===== config.mk =====
export PLATFORM = ihp-sg13g2
export DESIGN_NAME = ama_riscv_fwd_scoreboard
export DESIGN_NICKNAME = d
export VERILOG_FILES = /design/src/rtl/ama_riscv_fwd_scoreboard_pkg.sv /design/src/rtl/ama_riscv_fwd_match.sv /design/src/rtl/ama_riscv_fwd_scoreboard.sv
export SDC_FILE = /design/constraint.sdc
export NUM_CORES = 1
export LEC_CHECK = 0
export BUFFER_PORTS_ARGS = -buffer_cell sg13g2_buf_4
export CELL_PAD_IN_SITES_DETAIL_PLACEMENT = 0
export CELL_PAD_IN_SITES_GLOBAL_PLACEMENT = 2
export CORE_MARGIN = 20
export CORE_UTILIZATION = 23
export DETAILED_ROUTE_END_ITERATION = 6
export PLACE_DENSITY_LB_ADDON = 0.2
export SYNTH_ARGS = -nofsm -noshare
export SYNTH_HDL_FRONTEND = slang
export SYNTH_SLANG_ARGS = --single-unit

===== constraint.sdc =====
create_clock -name clk -period 3.4 [get_ports clk]
set_clock_uncertainty 0.05 [all_clocks]
set_input_delay 0.68 -clock clk [delete_from_list [all_inputs] [get_ports clk]]
set_output_delay 0.68 -clock clk [all_outputs]
set_load 0.1 [all_outputs]

===== src/rtl/ama_riscv_fwd_scoreboard_pkg.sv =====
// Shared constants for the forwarding scoreboard: RF-select code, x0 address, select width.
// No logic; no latency; no backpressure.
// Imported by ama_riscv_fwd_match and ama_riscv_fwd_scoreboard.
package ama_riscv_fwd_scoreboard_pkg;

    localparam int FWD_SEL_RF = 0;
    localparam int RF_X0_ZERO = 0;

    // Select code k+1 addresses stage k, 0 means register file.
    function automatic int sel_width(input int depth);
        return $clog2(depth + 1);
    endfunction

endpackage


===== src/rtl/ama_riscv_fwd_match.sv =====
// Per-source producer lookup: youngest matching in-flight tag wins, flags load-use hazard.
// Latency: purely combinational.
// Backpressure: none; the caller turns hazard into a stall.
module ama_riscv_fwd_match
    import ama_riscv_fwd_scoreboard_pkg::*;
#(
    parameter int FWD_DEPTH = 2,
    parameter int LOAD_LAT  = 1,
    parameter int RF_AW     = 5,
    parameter int SW        = 2
) (
    input  logic [RF_AW-1:0]           rs,
    input  logic                       rs_use,
    input  logic [FWD_DEPTH-1:0]       tag_v,
    input  logic [FWD_DEPTH*RF_AW-1:0] tag_rd,
    input  logic [FWD_DEPTH-1:0]       tag_ld,
    output logic [SW-1:0]              sel,
    output logic                       hazard
);

    // Walk oldest to youngest so the lowest matching index is the last write.
    always_comb begin
        sel    = SW'(FWD_SEL_RF);
        hazard = 1'b0;
        for (int k = FWD_DEPTH - 1; k >= 0; k--) begin
            if (rs_use && (rs != RF_AW'(RF_X0_ZERO)) && tag_v[k] &&
                (tag_rd[k*RF_AW +: RF_AW] == rs)) begin
                sel    = SW'(k + 1);
                hazard = tag_ld[k] && (k < LOAD_LAT);
            end
        end
    end

endmodule


===== src/rtl/ama_riscv_fwd_scoreboard.sv =====
// Forwarding/hazard unit beside ID; optional statistics under AMA_RISCV_FWD_STATS_EN.
// Latency: fwd_sel/stall combinational from registered tags; tags advance one stage per clk.
// Backpressure: stall holds ID/IF and injects a bubble into stage 0.
module ama_riscv_fwd_scoreboard
    import ama_riscv_fwd_scoreboard_pkg::*;
#(
    parameter  int NUM_SRC   = 2,
    parameter  int FWD_DEPTH = 2,
    parameter  int LOAD_LAT  = 1,
    parameter  int RF_AW     = 5,
    parameter  int CNT_W     = 32,
    localparam int SW        = sel_width(FWD_DEPTH)
) (
    input  logic                     clk,
    input  logic                     rst_n,
    input  logic                     id_valid,
    input  logic                     id_flush,
    input  logic [NUM_SRC*RF_AW-1:0] id_rs,
    input  logic [NUM_SRC-1:0]       id_rs_use,
    input  logic [RF_AW-1:0]         id_rd,
    input  logic                     id_we,
    input  logic                     id_load,
    output logic [NUM_SRC*SW-1:0]    fwd_sel,
    output logic                     stall,
    output logic [CNT_W-1:0]         stat_fwd_cnt,
    output logic [CNT_W-1:0]         stat_stall_cnt
);

    if (FWD_DEPTH < 1) begin : g_chk_depth
        $error("FWD_DEPTH must be >= 1");
    end
    if ((LOAD_LAT < 0) || (LOAD_LAT >= FWD_DEPTH)) begin : g_chk_lat
        $error("LOAD_LAT must satisfy 0 <= LOAD_LAT < FWD_DEPTH");
    end
    if (NUM_SRC < 1) begin : g_chk_src
        $error("NUM_SRC must be >= 1");
    end

    typedef struct packed {
        logic             v;
        logic [RF_AW-1:0] rd;
        logic             ld;
    } tag_t;

    tag_t [FWD_DEPTH-1:0]       stage;
    logic [FWD_DEPTH-1:0]       tag_v;
    logic [FWD_DEPTH-1:0]       tag_ld;
    logic [FWD_DEPTH*RF_AW-1:0] tag_rd;
    logic [NUM_SRC-1:0]         hazard;
    logic                       issue;
    logic                       push;

    assign stall = id_valid && !id_flush && (|hazard);
    assign issue = id_valid && !id_flush && !stall;
    assign push  = issue && id_we && (id_rd != RF_AW'(RF_X0_ZERO));

    always_ff @(posedge clk or negedge rst_n) begin
        if (!rst_n) begin
            stage <= '0;
        end else begin
            stage[0] <= push ? '{v: 1'b1, rd: id_rd, ld: id_load} : '0;
            for (int k = 1; k < FWD_DEPTH; k++) begin
                stage[k] <= stage[k-1];
            end
        end
    end

    always_comb begin
        tag_v  = '0;
        tag_ld = '0;
        tag_rd = '0;
        for (int k = 0; k < FWD_DEPTH; k++) begin
            tag_v[k]                  = stage[k].v;
            tag_ld[k]                 = stage[k].ld;
            tag_rd[k*RF_AW +: RF_AW]  = stage[k].rd;
        end
    end

    for (genvar i = 0; i < NUM_SRC; i++) begin : g_src
        logic [SW-1:0] raw_sel;

        ama_riscv_fwd_match #(
            .FWD_DEPTH (FWD_DEPTH),
            .LOAD_LAT  (LOAD_LAT),
            .RF_AW     (RF_AW),
            .SW        (SW)
        ) u_match (
            .rs     (id_rs[i*RF_AW +: RF_AW]),
            .rs_use (id_rs_use[i]),
            .tag_v  (tag_v),
            .tag_rd (tag_rd),
            .tag_ld (tag_ld),
            .sel    (raw_sel),
            .hazard (hazard[i])
        );

        // A held or killed instruction must not steer the operand muxes.
        assign fwd_sel[i*SW +: SW] = issue ? raw_sel : SW'(FWD_SEL_RF);
    end

`ifdef AMA_RISCV_FWD_STATS_EN
    localparam int IW = CNT_W + $clog2(NUM_SRC + 1);

    logic [CNT_W-1:0] fwd_cnt;
    logic [CNT_W-1:0] stall_cnt;
    logic [IW-1:0]    fwd_inc;
    logic [IW-1:0]    fwd_nxt;
    logic [IW-1:0]    stall_nxt;

    // fwd_sel is already zero on non-issuing cycles, so no extra qualifier.
    always_comb begin
        fwd_inc = '0;
        for (int i = 0; i < NUM_SRC; i++) begin
            fwd_inc = fwd_inc + IW'(fwd_sel[i*SW +: SW] != SW'(FWD_SEL_RF));
        end
        fwd_nxt   = IW'(fwd_cnt) + fwd_inc;
        stall_nxt = IW'(stall_cnt) + IW'(stall);
    end

    always_ff @(posedge clk or negedge rst_n) begin
        if (!rst_n) begin
            fwd_cnt   <= '0;
            stall_cnt <= '0;
        end else begin
            fwd_cnt   <= (fwd_nxt > IW'({CNT_W{1'b1}})) ? '1 : fwd_nxt[CNT_W-1:0];
            stall_cnt <= (stall_nxt > IW'({CNT_W{1'b1}})) ? '1 : stall_nxt[CNT_W-1:0];
        end
    end

    assign stat_fwd_cnt   = fwd_cnt;
    assign stat_stall_cnt = stall_cnt;
`else
    assign stat_fwd_cnt   = '0;
    assign stat_stall_cnt = '0;
`endif

endmodule


==> results by group, run 1 <==
Floorplanning
  • DIE AREA: 16700 sq um
  • CORE AREA: 7380 sq um
  • Initial Util: 24.9%
  • Site row count: 22
  • Tapcell Cnt: 0
  • DIE HEIGHT: 129 microns
  • Io pins: 92
  • Die X: approximately 130 microns

Synth
  • Synthesized flop and latch total: 13
  • Yosys warning total: 1
  • Mean post-synth cell area: around 13 sq um
  • Cell count after synthesis: 138
  • Sequential area share after synthesis: 34.6%
  • Proportion of synthesized area in mux cells: 0%
  • Post-synthesis simple-gate area fraction: 19.4%
  • Post-synth cell types: 22
  • Compound-Gate Fraction of Synth Area: 2.57%
  • Xor/xnor share of the synthesized area: 15.8%
  • Synthesized area: 1840 sq um
  • Largest family of logic cells by synthesized area: buffers and inverters

Clock network
  • Clock root buffer: buf_4
  • Post-CTS sizing: 0
  • Post-CTS Setup Inserts: 0
  • CTS tree: done
  • CTS buffer count: 3
  • Hold_buf cts: 0
  • CTS sink count: 13
  • H-tree depth: 1
  • Clock transition at the registers of the reported paths: 0.04 ns
  • Clock Latency Late Sink: approximately 0.17 ns
  • CTS Buffer Depth: 2

STA
  • RSZ-0062 raised after global routing: false
  • Endpoints failing setup: 0
  • TNS Setup: 0 ns
  • Final period util: 72.9%
  • Max-fanout violation count: 0
  • Final Hold Vio Count: 0
  • Worst slew pin tran: 0.360 ns
  • Slew headroom: 85.7%
  • WHS: ~0.20 ns
  • Minimum clock period: 2.48 ns
  • Max Slew Vio Count: 0
  • Fmax: 0.403 GHz

Finish
  • Multi-input logic area: around 690 sq um
  • Fill count: a little over 500
  • Non-filler instance count after layout: 168
  • Largest regs: stage: 13 flops
  • Share of cells above drive strength 1: 21.4%
  • Register area: 637 sq um
  • Area growth syn-to-layout: 23.6%
  • Ant. Diodes: 0
  • # nets final: 192
  • Largest register FFs: 13
  • Commonest non-fill, non-tap cell in the layout: tielo
  • Commonest cells after routing, fill and taps aside: 64 x tielo, 30 x buf_4, 13 x dfrbpq_1
  • Reg with most FFs: stage

Routing
  • Max Used Layer: Metal4
  • Routed wire length: ~4.6 mm
  • Post-route Metal2 wirelength: 2.33 mm
  • DR iter-0 viols: 13
  • WL Metal4: around 25 microns
  • Post-DRT Antenna Nets: 0
  • Vias per cell: about 4.2
  • Remaining DRCs: 0
  • WL per Instance: 27.1 microns
  • Via count: 708
  • DR pass1 iterations: 4
  • Metal3 routed WL: between 2 and 2.5 mm

Global route
  • All-layer global routing usage: 3.60%
  • Initial antenna violation count: 0
  • Maximum number of pins on one net before global-route repair: 9
  • GRT overflow: 0
  • Global-route wire length before repair: just over 6 mm
  • Vias in the first global route: 814

Power and ir drop
  • Power Density: 198 nW/um^2
  • VDD IR max: 3.19 mV
  • Pleak: 325 nW

Setup path
  • Cell chain of the critical path: buf_4, xor2_1, nor4_1, and4_2, o21ai_1, nor2_1, buf_4
  • Crit Path Category: primary input to output port
  • Delay-heaviest family, CP: simple AND/OR/NAND/NOR gates
  • Crit path arrival time: 1.75 ns
  • WP buf/inv: 2
  • Maximum single-stage delay on the critical path: 0.24 ns
  • Crit Path Max Fanout: 8
  • Critical Path Most Common Cell: buf_4
  • Setup crit end kind: output port
  • CP required: 2.67 ns
  • Critical path's slowest cell: and4_2
  • Crit start category: primary input

Status
  • Status: finished, final reports clean

Placed design
  • PortBufs: 27
  • Post-placement cell count: 164
  • GPL Wtd Cong: around 0.55
  • DP Wirelength: 4.18 mm

Hold path
  • HP Class: flop to flop

Job
  • MaxCap Viol Count: 0
[synthesized netlist by cell type (all sizes together)]
cell    number  area (sq um)
nor2b        1          9.07
and4         3          45.4
o21ai        1          9.07
buf         65           472
nand4        3          32.7
inv          5          27.2
nand2b       2          18.1
dfrbpq      13           637
nor4         6          98.0
xor2        12           174
xnor2        8           116
tielo        1          7.26
and3         6          76.2
a21oi        3          38.1
nor2         1          7.26
nand2        1          7.26
nor3         4          36.3
and2         2          18.1
nand3        1          9.07
[kinds of logic after synthesis]
group,count (synthesis)
xor gates and xnor gates,20
DFF,13
and+or+nand+nor,30
buffers and inverters,70
AOI/OAI and AO/OA,4
other,1
[area by class of cell]
type | count | area share [%]
multi-input combinational | 54 | 30.6
timing repair buffer | 28 | 17.6
clock inverter | 1 | 0.240
sequential | 13 | 28.0
inverter | 5 | 1.20
clock buffer | 3 | 1.92
tie | 64 | 20.4
[through the flow]
step / util [%] / area [sq um] / worst slack (ns) / power, mW
2_1_floorplan: - / 2300 / 0.569 / 0.379
3_3_place_gp: 30.1 / 2220 / 0.897 / 0.386
3_5_place_dp: 30.1 / 2220 / 0.903 / 0.387
4_1_cts: 30.8 / 2270 / 0.897 / 0.448
5_1_grt: 30.8 / 2270 / 0.816 / 0.463
6_report: 30.8 / 2270 / 0.921 / 0.450
[final timing paths]
check	from	endpoint	slack [ns]	cells past startpoint
max reg2reg	stage[4]	stage[4]	2.16	5
min reg2reg	stage[6]	stage[13]	0.20	0
min	stage[6]	stage[13]	0.20	0
min in group asynchronous	rst_n	stage[1]	0.67	1
max	id_rs[3]	stall	0.92	7
max in group asynchronous	rst_n	stage[6]	2.40	2
[where the power goes]
part	internal [mW]	switching [mW]	total, mW
logic	0.0208	0.154	0.175
clock network	0.0333	0.0279	0.0615
registers	0.211	0.00239	0.214
total	0.265	0.184	0.450
[routing by layer]
layer	up-vias	GRT usage (%)
Metal2	312	8.50
Metal4	0	0
Metal3	5	6.15
Metal5	-	0
Metal1	391	-
Power figures use the tool's default switching activity.
==> run 2, diff against run 1 <==
--- a/config.mk
+++ b/config.mk
@@ -5,11 +5,12 @@
 export SDC_FILE = /design/constraint.sdc
 export NUM_CORES = 1
 export LEC_CHECK = 0
+export ABC_AREA = 1
 export BUFFER_PORTS_ARGS = -buffer_cell sg13g2_buf_4
 export CELL_PAD_IN_SITES_DETAIL_PLACEMENT = 0
 export CELL_PAD_IN_SITES_GLOBAL_PLACEMENT = 2
 export CORE_MARGIN = 20
-export CORE_UTILIZATION = 23
+export CORE_UTILIZATION = 19
 export DETAILED_ROUTE_END_ITERATION = 6
 export PLACE_DENSITY_LB_ADDON = 0.2
 export SYNTH_ARGS = -nofsm -noshare
==> constraint.sdc (replaced) <==
create_clock -name clk -period 2.1 [get_ports clk]
set_clock_uncertainty 0.05 [all_clocks]
set_input_delay 0.42 -clock clk [delete_from_list [all_inputs] [get_ports clk]]
set_output_delay 0.42 -clock clk [all_outputs]
set_load 0.1 [all_outputs]
==> run 2 against run 1 <==
Compared with the run above: area after synthesis grew 1.2%; total power grew 62%; utilization shrank 6.2 points; first-iteration DRC count grew 7.7%; worst setup slack lost 0.59 ns; non-clock buffer count is the same; via count grew 2.0%; critical path type unchanged.
==> results by group, run 2 <==
Status
  • Status: finished, final reports clean

Power and ir drop
  • VDD IR max: 4.50 mV (+41%)
  • Pleak: 442 nW (+36%)
  • Power Density: 319 nW/um^2 (+61%)

STA
  • Final Hold Vio Count: 0 (unchanged)
  • Fmax: 0.567 GHz
  • RSZ-0062 raised after global routing: false
  • Worst slew pin tran: 0.274 ns (-0.0857 ns)
  • Minimum clock period: 1.76 ns
  • Slew headroom: 89.1% (+3.4 points)
  • TNS Setup: 0 ns (unchanged)
  • Final period util: 84.0%
  • WHS: 0.188 ns (-0.0107 ns)
  • Endpoints failing setup: 0 (unchanged)
  • Max Slew Vio Count: 0 (unchanged)
  • Max-fanout violation count: 0 (unchanged)

Setup path
  • R2R setup slack: 0.95 ns (-1.21 ns)
  • Crit path arrival time: 1.29 ns (-0.46 ns)
  • Maximum single-stage delay on the critical path: 0.19 ns (-0.05 ns)
  • Total stage count of the critical path: 11 (+4)
  • Crit Path Max Fanout: 4 (-4)
  • Critical path's slowest cell: buf_4
  • RR Endpoint: stage[0]
  • Reg-to-Reg Start: stage[1]
  • Worst setup path endpoint: fwd_sel[0]
  • Crit path from: id_rs[8]
  • Setup crit end kind: output port
  • FF-to-FF path depth: 8 (+3)
  • Cell chain of the critical path: buf_4, nor2_1, nand2_1, nor2b_1, nor2b_1, nand3_1, nand2_1, nand2_2, nand2_1, nor2_1, buf_4
  • CP required: 1.63 ns (-1.04 ns)
  • Critical Path Most Common Cell: nand2_1
  • Crit start category: primary input
  • Crit Path Category: primary input to output port
  • Delay-heaviest family, CP: simple AND/OR/NAND/NOR gates
  • WP buf/inv: 2 (unchanged)

Global route
  • Initial antenna violation count: 0 (unchanged)
  • Global-route wire length before repair: 6.73 mm (+8.9%)
  • All-layer global routing usage: 3.35% (-0.25 points)
  • Maximum number of pins on one net before global-route repair: 9 (unchanged)
  • GRT overflow: 0 (unchanged)
  • Vias in the first global route: 882 (+8.4%)

Finish
  • Area growth syn-to-layout: 22.9%
  • Largest register FFs: 13 (unchanged)
  • Ant. Diodes: 0 (unchanged)
  • Largest regs: stage: 13 flops
  • Fill count: 671 (+31%)
  • Share of cells above drive strength 1: 17.4% (-4.1 points)
  • Non-filler instance count after layout: 190 (+13%)
  • Commonest cells after routing, fill and taps aside: 64 x tielo, 30 x buf_4, 15 x nor2_1
  • Commonest non-fill, non-tap cell in the layout: tielo
  • Reg with most FFs: stage
  • Design Area, Final: 2290 sq um (+0.64%)
  • # nets final: 214 (+11%)

Routing
  • WL per Instance: 24.5 microns (-9.4%)
  • Via count: 722 (+2.0%)
  • Remaining DRCs: 0 (unchanged)
  • DR iter-0 viols: 14 (+1)
  • DR pass1 iterations: 4 (unchanged)
  • Post-DRT Antenna Nets: 0 (unchanged)
  • Post-route Metal2 wirelength: 2.62 mm (+12%)
  • Metal3 routed WL: 2.05 mm (-6.6%)
  • Vias per cell: 3.80 (-9.8%)
  • WL Metal4: 0 microns (-100%)
  • Routed wire length: 4.66 mm (+2.5%)

Clock network
  • Hold_buf cts: 0 (unchanged)
  • Clock transition at the registers of the reported paths: 0.04 ns (about the same)
  • CTS Buffer Depth: 2 (unchanged)
  • Post-CTS Setup Inserts: 0 (unchanged)
  • Clock Latency Late Sink: 0.17 ns (about the same)
  • CTS sink count: 13 (unchanged)
  • CTS buffer count: 3 (unchanged)
  • Clock root buffer: buf_4
  • Post-CTS sizing: 0 (unchanged)
  • CTS tree: done
  • H-tree depth: 1 (unchanged)

Synth
  • Yosys warning total: 1 (unchanged)
  • Most common cell in the netlist: buf_1
  • Commonest cells post-synth: 64 x buf_1, 15 x nor2_1, 13 x dfrbpq_1, 12 x inv_1, 11 x xnor2_1
  • Post-synth cell types: 19 (-14%)
  • Cell taking the most area after synthesis: dfrbpq_1
  • Sequential area share after synthesis: 34.2% (-0.41 points)
  • Mean post-synth cell area: 11.6 sq um (-13%)
  • Synthesized area: 1860 sq um (+1.2%)
  • Cell count after synthesis: 160 (+16%)
  • Synth area leaders: dfrbpq_1 34%, buf_1 25%, xnor2_1 8.6%
  • Top FF cell, synth: dfrbpq_1
  • Post-synth top area share: 34.2% (-0.41 points)
  • Synthesized flop and latch total: 13 (unchanged)

Placed design
  • PortBufs: 27 (unchanged)
  • GPL Wtd Cong: 0.525 (-3.8%)
  • Placed inst area: 2240 sq um (+0.65%)
  • DP Wirelength: 4.37 mm (+4.6%)
  • Post-placement cell count: 186 (+13%)

Floorplanning
  • Tapcell Cnt: 0 (unchanged)
  • DIE AREA: 19300 sq um (+15%)
  • DIE HEIGHT: 139 microns (+7.4%)
  • Die X: 139 microns (+7.4%)
  • Site row count: 25 (+14%)
  • Initial Util: 20.0% (-4.9 points)
  • Io pins: 92 (unchanged)
  • CORE AREA: 9300 sq um (+26%)

Hold path
  • HP Class: flop to flop
  • Worst hold start: stage[6]

Job
  • MaxCap Viol Count: 0 (unchanged)
[run 2: cell count changes in the layout (fill, tap and decap cells not counted), sizes merged, moves of 3 or more]
cell and delta:
nor2 +14, nand2 +10, inv +8, xor2 -8, nand3 +7, and3 -6, nor4 -6, nor2b +5
and4 -3, xnor2 +3
[run 2: logic make-up after synthesis]
family	count (synthesis)	share of synthesized area (%)
other cells	1	0.390
xor+xnor	15	11.7
flops	13	34.2
simple gates	47	21.1
compound gates	6	2.93
buf+inv	78	29.7
[run 2: through the flow]
stage	util (%)	setup WS [ns]	power, mW
final	24.6	0.336	0.729
after global routing	24.6	0.167	0.752
after CTS	24.6	0.288	0.727
after detailed placement	24.1	0.288	0.628
after global placement	24.1	0.315	0.628
after floorplan	-	0.139	0.616
[run 2: how the worst min path moves through the flow]
stage	endpoint	slack, ns	cells past startpoint
finish	stage[13]	0.19	0
global route	stage[12]	0.21	0
CTS	stage[13]	0.20	0
detailed placement	stage[13]	0.18	0
global placement	stage[13]	0.18	0
floorplan	stage[13]	0.15	0
[run 2: area by class of cell]
| class | count | area, sq um | area share, % |
|---|---|---|---|
| clock buffer | 3 | 43.5 | 1.90 |
| clock inverter | 1 | 5.44 | 0.238 |
| inverter | 13 | 72.6 | 3.17 |
| multi-input combinational | 68 | 664 | 29.0 |
| sequential | 13 | 637 | 27.9 |
| tie | 64 | 464 | 20.3 |
| timing repair buffer | 28 | 399 | 17.5 |
[run 2: report_power, final]
group	internal, mW	switching (mW)	total, mW
clock network	0.0539	0.0452	0.0996
registers	0.342	0.00360	0.346
logic	0.0337	0.250	0.283
[run 2: per-layer routing]
layer   track usage, %  share of wire [%]
Metal2            8.75                 56
Metal3            5.09                 44
Metal4               0                  0
Metal5               0                  0
==> run 3, diff against run 2 <==
--- a/config.mk
+++ b/config.mk
@@ -5,12 +5,12 @@
 export SDC_FILE = /design/constraint.sdc
 export NUM_CORES = 1
 export LEC_CHECK = 0
-export ABC_AREA = 1
+export ABC_AREA = 0
 export BUFFER_PORTS_ARGS = -buffer_cell sg13g2_buf_4
 export CELL_PAD_IN_SITES_DETAIL_PLACEMENT = 0
 export CELL_PAD_IN_SITES_GLOBAL_PLACEMENT = 2
 export CORE_MARGIN = 20
-export CORE_UTILIZATION = 19
+export CORE_UTILIZATION = 20
 export DETAILED_ROUTE_END_ITERATION = 6
 export PLACE_DENSITY_LB_ADDON = 0.2
 export SYNTH_ARGS = -nofsm -noshare
==> constraint.sdc (replaced) <==
create_clock -name clk -period 1.5 [get_ports clk]
set_clock_uncertainty 0.05 [all_clocks]
set_input_delay 0.3 -clock clk [delete_from_list [all_inputs] [get_ports clk]]
set_output_delay 0.3 -clock clk [all_outputs]
set_load 0.1 [all_outputs]
==> run 3 against run 2 <==
Compared with the run above: the flow now finishes with violations (negative setup slack); worst setup slack got worse by 0.35 ns; final cell count decreased by 3.7%; critical endpoint is now stall; total power increased by 43%; first-iteration DRC count increased by 93%; largest power group unchanged; critical path depth decreased by 5; final area increased by 12%; sequential cell count unchanged; clock power increased by 44%; non-clock buffer count increased by 15.
==> results by group, run 3 (same netlist as run 1, synthesis figures left out) <==
Routing
  • WL per Instance: 26.0 microns (+6.0%)
  • Via count: 736 (+1.9%)
  • Remaining DRCs: 0 (unchanged)
  • Routed wire length: 4.76 mm (+2.1%)
  • Vias per cell: 4.02 (+5.8%)
  • DR pass1 iterations: 2 (-2)
  • DR iter-0 viols: 27 (+13)
  • Post-DRT Antenna Nets: 0 (unchanged)

STA
  • Minimum clock period: approximately 1.5 ns
  • RSZ-0062 raised after global routing: true
  • Fmax: between 0.6 and 0.7 GHz
  • Final worst setup slack: -0.0128 ns (-0.348 ns)
  • Worst slew pin tran: 0.194 ns (-0.0797 ns)
  • Max Slew Vio Count: 0 (unchanged)
  • Slew headroom: 92.3% (+3.2 points)
  • Max-fanout violation count: 0 (unchanged)
  • Endpoints failing setup: 1 (+1)
  • Final Hold Vio Count: 0 (unchanged)
  • Final period util: 101%

Global route
  • GRT overflow: 0 (unchanged)
  • GRT Metal2 Usage: 8.31% (-0.45 points)
  • Grt Metal3 use: 5.77% (+0.68 points)
  • Maximum number of pins on one net before global-route repair: 8 (-1)
  • Most Crowded Layer GR: Metal2
  • All-layer global routing usage: 3.45% (+0.10 points)
  • Grt Metal4 use: 0% (unchanged)
  • Vias in the first global route: 864 (-2.0%)
  • Global-route wire length before repair: 6.54 mm (-2.8%)
  • Initial antenna violation count: 0 (unchanged)

Job
  • MaxCap Viol Count: 0 (unchanged)

Finish
  • Largest register FFs: 13 (unchanged)
  • Fill count: 594 (-11%)
  • Commonest cells after routing, fill and taps aside: 64 x tielo, 23 x buf_4, 14 x buf_1
  • Largest regs: stage: 13 flops
  • Area growth syn-to-layout: 39.9%
  • Reg with most FFs: stage
  • Share of cells above drive strength 1: 28.4% (+11 points)
  • Non-filler instance count after layout: 183 (-3.7%)
  • # nets final: 207 (-3.3%)
  • Ant. Diodes: 0 (unchanged)
  • Commonest non-fill, non-tap cell in the layout: tielo
  • Design Area, Final: 2570 sq um (+12%)

Clock network
  • Clock root buffer: buf_4
  • Clock Latency Late Sink: 0.17 ns (about the same)
  • Clock transition at the registers of the reported paths: 0.04 ns (about the same)
  • CTS Buffer Depth: 2 (unchanged)
  • CTS tree: done
  • H-tree depth: 1 (unchanged)
  • CTS buffer count: 3 (unchanged)
  • Hold_buf cts: 0 (unchanged)
  • CTS sink count: 13 (unchanged)

Placed design
  • Post-placement cell count: 178 (-4.3%)
  • GPL Wtd Cong: 0.571 (+8.7%)
  • PortBufs: 27 (unchanged)
  • DP Wirelength: 4.40 mm (+0.68%)
  • Placed inst area: 2370 sq um (+5.8%)

Setup path
  • CP required: 1.15 ns (-0.48 ns)
  • Crit start category: flop
  • Crit Path Category: flop to output port
  • R2R setup slack: 0.23 ns (-0.72 ns)
  • Cell chain of the critical path: xor2_1, nor4_2, and4_2, o21ai_1, nor2_2, buf_8
  • Crit path arrival time: 1.16 ns (-0.13 ns)
  • Crit Path Max Fanout: 3 (-1)
  • Critical path's slowest cell: and4_2
  • Setup crit end kind: output port
  • Maximum single-stage delay on the critical path: 0.22 ns (+0.03 ns)

Floorplanning
  • Initial Util: 21.2% (+1.2 points)
  • CORE AREA: 8670 sq um (-6.8%)
  • DIE AREA: 18500 sq um (-4.4%)
  • Die X: 136 microns (-2.2%)
  • Site row count: 24 (-4.0%)
  • Io pins: 92 (unchanged)
  • Tapcell Cnt: 0 (unchanged)
  • DIE HEIGHT: 136 microns (-2.2%)

Status
  • Failing checks: negative setup slack
  • Status: finished with violations

Power and ir drop
  • Power Density: 405 nW/um^2 (+27%)
  • Pleak: 392 nW (-11%)
  • VDD IR max: 2.21 mV (-51%)
  • Total chip power: 1.04 mW (+43%)

Hold path
  • HP Class: flop to flop
[run 3: cell type report]
class,count,area [sq um],share of cell area [%]
Timing Repair Buffer,43,626,24.3
Multi-Input combinational cell,54,758,29.5
Tie cell,64,464,18.1
Sequential cell,13,646,25.1
Clock buffer,3,43.5,1.69
Inverter,5,27.2,1.06
Clock inverter,1,5.44,0.212
[run 3: worst paths after layout]
path	startpoint	end	cells after the start
min reg2reg	stage[3]	stage[10]	0
max	stage[3]	stall	6
max reg2reg	stage[3]	stage[4]	7
max in group asynchronous	rst_n	stage[3]	2
min in group asynchronous	rst_n	stage[4]	1
min	stage[3]	stage[10]	0
[run 3: metrics by stage]
step,hold slack (ns),worst slack [ns],setup TNS [ns],util (%)
finish,0.186,-0.0128,-0.0128,29.7
global route,0.192,-0.0768,-0.260,29.7
CTS,0.188,-0.00837,-0.0154,28.7
detailed placement,0.186,-0.0459,-0.164,27.3
global placement,0.185,-0.0707,-0.224,27.3
floorplan,0.160,-0.142,-0.398,-
[run 3: report_power, final]
| group | internal (mW) | switching, mW |
|---|---|---|
| sequential | 0.480 | 0.00570 |
| clock | 0.0756 | 0.0667 |
| combinational | 0.0592 | 0.354 |
[run 3: metal layers]
metal / vias up / share of wire [%] / wire [microns]
Metal5: - / 0 / 0
Metal4: 0 / 0.063 / 3
Metal3: 2 / 48 / 2310
Metal2: 311 / 51 / 2450
Metal1: 423 / - / -
[run 3: worst max-delay path, delay by kind of cell, from the launching register on]
kind | cells | cell delay [ns]
buffers and inverters | 1 | 0.12
DFF | 1 | 0.20
and+or+nand+nor | 3 | 0.46
AOI/OAI and AO/OA | 1 | 0.10
xor gates and xnor gates | 1 | 0.11
[run 3: what timing repair did]
action	CTS	global route
pin swaps	8	13
gates resized for setup	12	8
cloned	0	0
setup endpoints to repair	5	5
setup buffers	1	0
